==> src/rtl/mdu_hilo.sv <==
// Iterative multiply/divide unit with architectural HI/LO registers.
// Radix-2 shift-add multiply and restoring divide, 33-cycle latency, single-cycle MTHI/MTLO.
module mdu_hilo #(
    parameter int unsigned WIDTH = 32,
    parameter int unsigned CNT_W = 6
) (
    input  logic             MDU_clk,
    input  logic             MDU_rst_n,
    input  logic             MDU_start,
    input  logic [2:0]       MDU_op,
    input  logic [WIDTH-1:0] MDU_a,
    input  logic [WIDTH-1:0] MDU_b,
    output logic             MDU_busy,
    output logic             MDU_done,
    output logic [WIDTH-1:0] MDU_hi,
    output logic [WIDTH-1:0] MDU_lo
);

    localparam int unsigned PW = 2 * WIDTH;

    typedef enum logic [1:0] {S_IDLE, S_RUN, S_FIX} state_e;

    state_e             state_q, state_d;
    logic [CNT_W-1:0]   cnt_q, cnt_d;
    logic [WIDTH-1:0]   hi_q, hi_d, lo_q, lo_d;
    logic               busy_q, busy_d, done_q, done_d;
    logic               is_div_q, is_div_d;
    logic               neg_q, neg_d;
    logic               neg_a_q, neg_a_d;
    logic [WIDTH-1:0]   m_q, m_d;
    logic [WIDTH-1:0]   a_raw_q, a_raw_d;
    logic [PW-1:0]      p_q, p_d;

    logic               sgn;
    logic [WIDTH-1:0]   a_abs, b_abs;
    logic [WIDTH-1:0]   mul_add;
    logic [WIDTH:0]     mul_sum;
    logic [PW-1:0]      mul_next;
    logic [WIDTH:0]     rem_sh, rem_diff;
    logic [PW-1:0]      div_next;
    logic [PW-1:0]      prod_fix;
    logic [WIDTH-1:0]   quot, rem, quot_fix, rem_fix;

    assign MDU_busy = busy_q;
    assign MDU_done = done_q;
    assign MDU_hi   = hi_q;
    assign MDU_lo   = lo_q;

    // Operand conditioning and one iteration of each datapath
    always_comb begin
        sgn   = ~MDU_op[0];
        a_abs = (sgn && MDU_a[WIDTH-1]) ? -MDU_a : MDU_a;
        b_abs = (sgn && MDU_b[WIDTH-1]) ? -MDU_b : MDU_b;

        // Multiply: P = {acc, multiplier}; add multiplicand to acc when LSB set, shift right.
        mul_add  = p_q[0] ? m_q : '0;
        mul_sum  = {1'b0, p_q[PW-1:WIDTH]} + {1'b0, mul_add};
        mul_next = {mul_sum, p_q[WIDTH-1:1]};

        // Divide: P = {remainder, dividend/quotient}; shift left, trial-subtract divisor.
        rem_sh   = {p_q[PW-1:WIDTH], p_q[WIDTH-1]};
        rem_diff = rem_sh - {1'b0, m_q};
        div_next = rem_diff[WIDTH] ? {rem_sh[WIDTH-1:0], p_q[WIDTH-2:0], 1'b0}
                                   : {rem_diff[WIDTH-1:0], p_q[WIDTH-2:0], 1'b1};

        prod_fix = neg_q ? -p_q : p_q;
        quot     = p_q[WIDTH-1:0];
        rem      = p_q[PW-1:WIDTH];
        quot_fix = neg_q ? -quot : quot;
        rem_fix  = neg_a_q ? -rem : rem;
    end

    // Next-state and register updates
    always_comb begin
        state_d  = state_q;
        cnt_d    = cnt_q;
        hi_d     = hi_q;
        lo_d     = lo_q;
        busy_d   = busy_q;
        done_d   = 1'b0;
        is_div_d = is_div_q;
        neg_d    = neg_q;
        neg_a_d  = neg_a_q;
        m_d      = m_q;
        a_raw_d  = a_raw_q;
        p_d      = p_q;

        case (state_q)
            S_IDLE: begin
                if (MDU_start) begin
                    if (!MDU_op[2]) begin
                        is_div_d = MDU_op[1];
                        neg_a_d  = sgn & MDU_a[WIDTH-1];
                        neg_d    = sgn & (MDU_a[WIDTH-1] ^ MDU_b[WIDTH-1]);
                        m_d      = MDU_op[1] ? b_abs : a_abs;
                        p_d      = {WIDTH'(0), (MDU_op[1] ? a_abs : b_abs)};
                        a_raw_d  = MDU_a;
                        cnt_d    = '0;
                        busy_d   = 1'b1;
                        state_d  = S_RUN;
                    end else if (MDU_op == 3'b100) begin
                        hi_d = MDU_a;
                    end else if (MDU_op == 3'b101) begin
                        lo_d = MDU_a;
                    end
                end
            end
            S_RUN: begin
                p_d   = is_div_q ? div_next : mul_next;
                cnt_d = cnt_q + CNT_W'(1);
                if (cnt_q == CNT_W'(WIDTH - 1)) begin
                    state_d = S_FIX;
                end
            end
            S_FIX: begin
                if (!is_div_q) begin
                    {hi_d, lo_d} = prod_fix;
                end else if (m_q == '0) begin
                    // Divide by zero: all-ones quotient, dividend passed through as remainder
                    lo_d = '1;
                    hi_d = a_raw_q;
                end else begin
                    lo_d = quot_fix;
                    hi_d = rem_fix;
                end
                busy_d  = 1'b0;
                done_d  = 1'b1;
                state_d = S_IDLE;
            end
            default: state_d = S_IDLE;
        endcase
    end

    always_ff @(posedge MDU_clk or negedge MDU_rst_n) begin
        if (!MDU_rst_n) begin
            state_q  <= S_IDLE;
            cnt_q    <= '0;
            hi_q     <= '0;
            lo_q     <= '0;
            busy_q   <= 1'b0;
            done_q   <= 1'b0;
            is_div_q <= 1'b0;
            neg_q    <= 1'b0;
            neg_a_q  <= 1'b0;
            m_q      <= '0;
            a_raw_q  <= '0;
            p_q      <= '0;
        end else begin
            state_q  <= state_d;
            cnt_q    <= cnt_d;
            hi_q     <= hi_d;
            lo_q     <= lo_d;
            busy_q   <= busy_d;
            done_q   <= done_d;
            is_div_q <= is_div_d;
            neg_q    <= neg_d;
            neg_a_q  <= neg_a_d;
            m_q      <= m_d;
            a_raw_q  <= a_raw_d;
            p_q      <= p_d;
        end
    end

endmodule

==> config.mk <==
export PLATFORM = ihp-sg13g2
export DESIGN_NAME = mdu_hilo
export DESIGN_NICKNAME = d
export VERILOG_FILES = /design/src/rtl/mdu_hilo.sv
export SDC_FILE = /design/constraint.sdc
export NUM_CORES = 1
export LEC_CHECK = 0
export BUFFER_PORTS_ARGS = -buffer_cell sg13g2_buf_2
export CAP_MARGIN = 20
export CORE_ASPECT_RATIO = 2
export CORE_UTILIZATION = 45
export CTS_BUF_LIST = sg13g2_buf_8
export DETAILED_ROUTE_END_ITERATION = 16
export SLEW_MARGIN = 20
export SYNTH_ARGS = -nofsm -noshare
export SYNTH_HDL_FRONTEND = slang
export SYNTH_SLANG_ARGS = --single-unit
export TNS_END_PERCENT = 50
==> constraint.sdc <==
create_clock -name MDU_clk -period 3.6 [get_ports MDU_clk]
set_input_delay 0.18 -clock MDU_clk [delete_from_list [all_inputs] [get_ports MDU_clk]]
set_output_delay 0.18 -clock MDU_clk [all_outputs]
set_load 0.005 [all_outputs]
==> key figures, run 1 <==
Global route
  • Pin count of the biggest net entering global routing: 9
  • Initial antenna violation count: 0
  • GRT Total Usage: 11.6%
  • Vias in the first global route: 17100
  • Global-route wire length before repair: 125000 um
  • Total grt overflow: 0

Placed design
  • IO Port Bufs: 135
  • Placed cell areas: around 0.033 mm^2
  • Final GP Congestion: 0.548
  • DP HPWL: 68800 um

Setup path
  • Crit path capture type: flop
  • Req. time, crit path: about 3800 ps
  • R2R depth: 17
  • R2r setup slk: 270 ps
  • Critical path class: reg2reg
  • Worst EP arrival: 3490 ps
  • Critical path fanouts, max: 8
  • Crit start category: flop

Floorplan
  • Tap cells: 0
  • Core area: approximately 0.071 mm^2
  • Core Rows: just under 100
  • Die Y: 413 um
  • I/O pin cnt: 136
  • Die footprint: 0.0927 mm^2
  • DIE WIDTH: around 220 um
  • Initial Util: 45.6%

Final layout
  • Area growth, synth to finish: 3.81%
  • Nets: 2640
  • Share of layout cells above drive strength 1: under 10%
  • Multi-input combinational cell area: around 0.019 mm^2
  • FF+latch area: roughly 0.010 mm^2
  • FILL cells: 4403
  • Inserted Diodes: 0
  • Cell area after layout: around 0.033 mm^2

Pwr
  • Leakage: 2440 nW
  • Net Sw Power: 5.68 mW
  • Power Internal: 8.33 mW
  • Switching part of the total: 40.5%
  • Worst VDD drop: 5.98 mV
  • Total power: 14.0 mW
  • Power per cell area: between 400 and 500 mW/mm^2
  • Clock share of power: 9.5%
  • Comb power frac: 52.1%
  • Reg power frac: 38.3%

Synth
  • Syn Inst Count: 2440
  • Area of the mapped netlist: about 0.032 mm^2
  • Synth warn: 1
  • Synth cell types: 39
  • Syn nets: 2510
  • Sequential cell area fraction in the yosys report: 31.2%
  • Top cell type's share of synthesized area: a little under a third
  • Yosys reg bits: 205
  • Most area-hungry cell type in the Yosys netlist: dfrbpq_1
  • Synth Area per Inst: 13.2 um^2
  • Ranking of synthesized cells by area: dfrbpq_1, o21ai_1, xnor2_1

Timing
  • Unrepaired setup endpoints after global routing: false
  • Pins over their fanout limit: 0
  • Fin. Hold Viols: 0
  • Measured slew at the worst slew-check pin: 658 ps
  • Post-layout min period: approximately 3300 ps
  • Worst hold margin: 112 ps
  • Finish-stage setup viols: 0
  • Tcrit/Tclk final: around 90%
  • Setup TNS: 0 ps
  • Fin Clk Skew: 14.1 ps
  • Max Slew Vio Count: 0
  • FMAX: 300 MHz
  • Relative slew slack: 73.7%

Hold path
  • Hold Path Depth: 3
  • Hold/Removal Path Class: in2reg

Clocking
  • CTS max path bufs: 3
  • Clock root buffer: buf_8
  • CTS Sinks: 205
  • Latest clock arrival within the worst-skew pair: 290 ps
  • Htree depth: 2
  • Cts repair resizes: 0
  • CTS Buf Count: 31
  • Hold buffers post-CTS: 0
  • CTS clock-pin slew for the worst setup and hold paths: about 40 ps
  • CTS tree: built
  • Post-CTS Setup Repair Bufs: 0

Job
  • Max-cap violations: 0

Detailed routing
  • Final wirelength: 83400 um
  • # DRC: 0
  • DR iter-0 viols: 1606
  • Wire per inst: 32.4 um
  • Initial DRT Pass Iterations: 5
  • Vias: 18100
  • Post-route ant nets: 0
  • Routed vias/inst: 7.03

Status
  • Status: complete, no violations
## power by group through the flow
stage	Clock [mW]	Combinational, mW	Sequential, mW
floorplan	0	5.82	4.84
detailed placement	0	7.20	5.41
CTS	1.34	7.25	5.38
global placement	0	7.07	5.40
finish	1.34	7.31	5.37
global route	1.42	8.07	5.49
## per-stage QoR
step | utilization, % | instances | setup WS [ps]
5_1_grt | 47.4 | 2571 | 38.2
3_5_place_dp | 46.2 | 2537 | 331
6_report | 47.4 | 2571 | 270
4_1_cts | 47.4 | 2571 | 303
2_1_floorplan | - | 2440 | 994
3_3_place_gp | 46.2 | 2537 | 416
## area by class of cell
type	instances	area share (%)
sequential	205	30.0
multi-input combinational	1827	56.3
timing repair buffer	412	9.76
clock buffer	34	2.40
inverter	93	1.55
## per-layer routing
metal   part of all wire (%)  global-route usage (%)  wire, um  up-vias
Metal1                     -                       -         -     8660
Metal2                    52                    31.5     43200     8411
Metal3                    38                    15.2     31400      983
Metal4                    11                    1.94      8840       11
Metal5                 0.079                       0        66        -
## cell usage in the layout (no fill, tap or decap), drive strengths merged, types with 31 or more instances in the layout
master / instances
a21o: 57
a21oi: 186
a221oi: 87
a22oi: 57
buf: 446
dfrbpq: 205
inv: 93
mux2: 45
nand2: 313
nand2b: 56
nand3: 31
nor2: 176
nor2b: 63
nor3: 32
o21ai: 304
xnor2: 187
xor2: 87
## cell usage after synthesis, drive strengths merged
cell type and count:
and2 21, nand2b 56, nor2 176, nor2b 63, or2 27, nand4 20, dfrbpq 205, or3 16
mux2 45, nor4 27, buf 312, nand3b 3, nor3 32, inv 93, a21o 57, a221oi 87
xor2 87, dlygate4sd2 3, xnor2 187, nand2 313, nand3 31, or4 16, a21oi 186, a22oi 57
and4 4, and3 12, o21ai 304
## cells by family (layout without fill, tap and decap cells)
group / count (synthesis) / count (layout) / synth area share, %
AOI/OAI and AO/OA: 691 / 691 / 21.9
xor gates and xnor gates: 274 / 274 / 12.3
buffers and inverters: 408 / 539 / 10.4
DFF: 205 / 205 / 31.2
muxes: 45 / 45 / 2.53
and+or+nand+nor: 817 / 817 / 21.6
## worst paths after layout
path	start	endpoint
setup / recovery	p_q[33]	p_q[38]
hold / removal	MDU_a[0]	MDU_hi[0]
setup reg to reg	p_q[33]	p_q[38]
hold reg to reg	a_raw_q[1]	a_raw_q[1]
max in group asynchronous	MDU_rst_n	a_raw_q[25]
min in group asynchronous	MDU_rst_n	p_q[6]
## worst max-delay path: stages (launching register included)
cell and delay [ps]:
dfrbpq_1 290, inv_1 170, a221oi_1 220, or4_1 130
nand4_1 210, a21o_1 230, a21o_1 170, a221oi_1 250
or4_1 190, nand4_1 140, a221oi_1 170, nor2_1 90
xnor2_1 200, buf_4 200, buf_1 220, nor2_1 100
xnor2_1 100, o21ai_1 90
## flip-flops by register name (all words and copies together), names as in the netlist
name and cells:
cnt_q 6, m_q 32, neg_a_q 1, state_q 2, MDU_done 1, MDU_busy 1, MDU_lo 32, neg_q 1
is_div_q 1, MDU_hi 32, p_q 64, a_raw_q 32
No activity file was read; power rests on OpenSTA's default activity.
==> inputs of run 2 (changes only) <==
--- a/config.mk
+++ b/config.mk
@@ -7,10 +7,10 @@
 export LEC_CHECK = 0
 export BUFFER_PORTS_ARGS = -buffer_cell sg13g2_buf_2
 export CAP_MARGIN = 20
-export CORE_ASPECT_RATIO = 2
-export CORE_UTILIZATION = 45
+export CORE_UTILIZATION = 60
 export CTS_BUF_LIST = sg13g2_buf_8
 export DETAILED_ROUTE_END_ITERATION = 16
+export PLACE_DENSITY = 0.8
 export SLEW_MARGIN = 20
 export SYNTH_ARGS = -nofsm -noshare
 export SYNTH_HDL_FRONTEND = slang
==> run 2 against run 1 <==
  * Sequential share of layout area rose by 0.070 points
  * Global-route usage rose by 2.2 points
  * Clock power fell by 4%
  * Design area fell by 0.23%
  * Register-to-register slack improved by 80 ps
  * Critical path depth rose by 3
  * Clock skew barely moved
  * Fmax rose by 2.5%
  * Combinational power fell by 0.8%
  * Largest cell class unchanged
  * Largest power group unchanged
==> key figures, run 2 (synthesized netlist as in run 1, its figures left out) <==
Status
  • Status: complete, no violations

Setup path
  • Critical path class: reg2reg
  • Worst EP arrival: between 3000 and 4000 ps
  • Crit path capture type: flop
  • Critical path fanouts, max: 8
  • Crit start category: flop
  • Req. time, crit path: 3750 ps

Final layout
  • Fin cells: 2561
  • Commonest non-fill, non-tap cell in the layout: nand2_1
  • FILL cells: 2759
  • Number of flip-flops in the largest register: 64
  • Most frequent cells in the layout: nand2_1, o21ai_1, buf_1
  • Nets: about 2600
  • Area growth, synth to finish: 3.57%
  • Most flops, register: p_q
  • Inserted Diodes: 0
  • Share of layout cells above drive strength 1: 7.77%

Detailed routing
  • DR iter-0 viols: roughly 1600
  • Routed vias/inst: 7.01
  • Initial DRT Pass Iterations: 5
  • Wire per inst: 30.3 um
  • Vias: 17900
  • Final wirelength: 77600 um
  • # DRC: 0
  • Post-route ant nets: 0

Timing
  • Finish-stage setup viols: 0
  • Setup TNS: 0 ps
  • Pins over their fanout limit: 0
  • Relative slew slack: approximately three quarters
  • Final setup margin: 350 ps
  • Max Slew Vio Count: 0
  • FMAX: around 310 MHz
  • Unrepaired setup endpoints after global routing: false
  • Post-layout min period: 3250 ps
  • Fin. Hold Viols: 0
  • Fin Clk Skew: 14.5 ps
  • Tcrit/Tclk final: 90.3%
  • Measured slew at the worst slew-check pin: about 620 ps

Global route
  • Initial antenna violation count: 0
  • Global-route wire length before repair: 119000 um
  • Total grt overflow: 0
  • GRT Total Usage: 13.9%
  • Pin count of the biggest net entering global routing: 9
  • Vias in the first global route: 17200

Clocking
  • Latest clock arrival within the worst-skew pair: 290 ps
  • CTS Sinks: ~210
  • CTS Buf Count: 31
  • Hold buffers post-CTS: 0
  • CTS max path bufs: 3
  • Htree depth: 2
  • Post-CTS Setup Repair Bufs: 0
  • CTS tree: built
  • Clock root buffer: buf_8
  • Cts repair resizes: 0
  • CTS clock-pin slew for the worst setup and hold paths: roughly 30 ps

Pwr
  • Reg power frac: approximately two fifths
  • Leakage: 1360 nW
  • Comb power frac: between 50% and 60%
  • Switching part of the total: 40.1%
  • Net Sw Power: 5.60 mW
  • Worst VDD drop: 6.38 mV
  • Power per cell area: ~420 mW/mm^2
  • Clock share of power: 9.2%
  • Power Internal: 8.35 mW

Floorplan
  • Die footprint: 0.0711 mm^2
  • Die Y: 267 um
  • Tap cells: 0
  • Core Rows: 60
  • DIE WIDTH: 267 um
  • I/O pin cnt: approximately 140
  • Core area: 0.0525 mm^2
  • Initial Util: 61.4%

Placed design
  • IO Port Bufs: about 140
  • Dpl ws: 251 ps
  • Placed cells: roughly 2500
  • Final GP Congestion: 0.547
  • DP HPWL: 63500 um

Job
  • Max-cap violations: 0

Hold path
  • Hold/Removal Path Class: in2reg
## run 2: path summary, 6_finish.rpt
kind	endpoint	cells past startpoint	start	slack [ps]
max	p_q[55]	20	p_q[43]	350
min	MDU_hi[0]	3	MDU_a[0]	130
max reg2reg	p_q[55]	20	p_q[43]	350
min reg2reg	a_raw_q[28]	2	a_raw_q[28]	290
max in group asynchronous	p_q[14]	5	MDU_rst_n	2400
min in group asynchronous	MDU_lo[29]	1	MDU_rst_n	140
## run 2: power by group through the flow
stage / registers [mW] / clock network [mW] / logic [mW]
6_report: 5.40 / 1.29 / 7.25
5_1_grt: 5.49 / 1.36 / 7.96
4_1_cts: 5.38 / 1.27 / 7.08
3_5_place_dp: 5.41 / 0 / 7.03
3_3_place_gp: 5.38 / 0 / 6.81
2_1_floorplan: 4.84 / 0 / 5.82
## run 2: metal layers
| layer | wire length, um | global-route usage [%] | vias up | share of wire, % |
|---|---|---|---|---|
| Metal4 | 6280 | 0.846 | 19 | 8.1 |
| Metal1 | - | - | 8647 | - |
| Metal5 | 148 | 0 | - | 0.19 |
| Metal3 | 35200 | 22.3 | 912 | 45 |
| Metal2 | 36000 | 33.5 | 8363 | 46 |
## run 2: layout make-up
type / count / area (um^2) / area share [%]
clock buffers: 33 / 778 / 2.33
inverters: 93 / 519 / 1.56
repair buffers: 400 / 3190 / 9.57
multi-input cells: 1827 / 18800 / 56.4
flip-flops and latches: 205 / 10000 / 30.1
clock inverters: 3 / 16.3 / 0.0489
## run 2: metrics by stage
step                power, mW  hold WS, ps  utilization, %  cell area, um^2
finish                   13.9          133            63.6            33400
floorplan                10.7          258               -            32200
global placement         12.2          271            62.0            32500
global route             14.8          103            63.6            33400
CTS                      13.7          108            63.5            33300
detailed placement       12.4          274            62.0            32500
## run 2: worst max-delay path: stages, from the launching register on
cell,delay (ps)
dfrbpq_1,260
buf_2,160
nor2b_1,100
nor4_2,210
or4_1,140
nand4_1,150
a21o_1,210
a21o_1,150
a221oi_1,260
or4_1,190
nand4_1,150
a221oi_1,170
nor2_1,90
xnor2_1,140
buf_8,120
buf_8,80
buf_4,90
buf_1,160
nor2_1,90
xnor2_1,110
o21ai_1,80
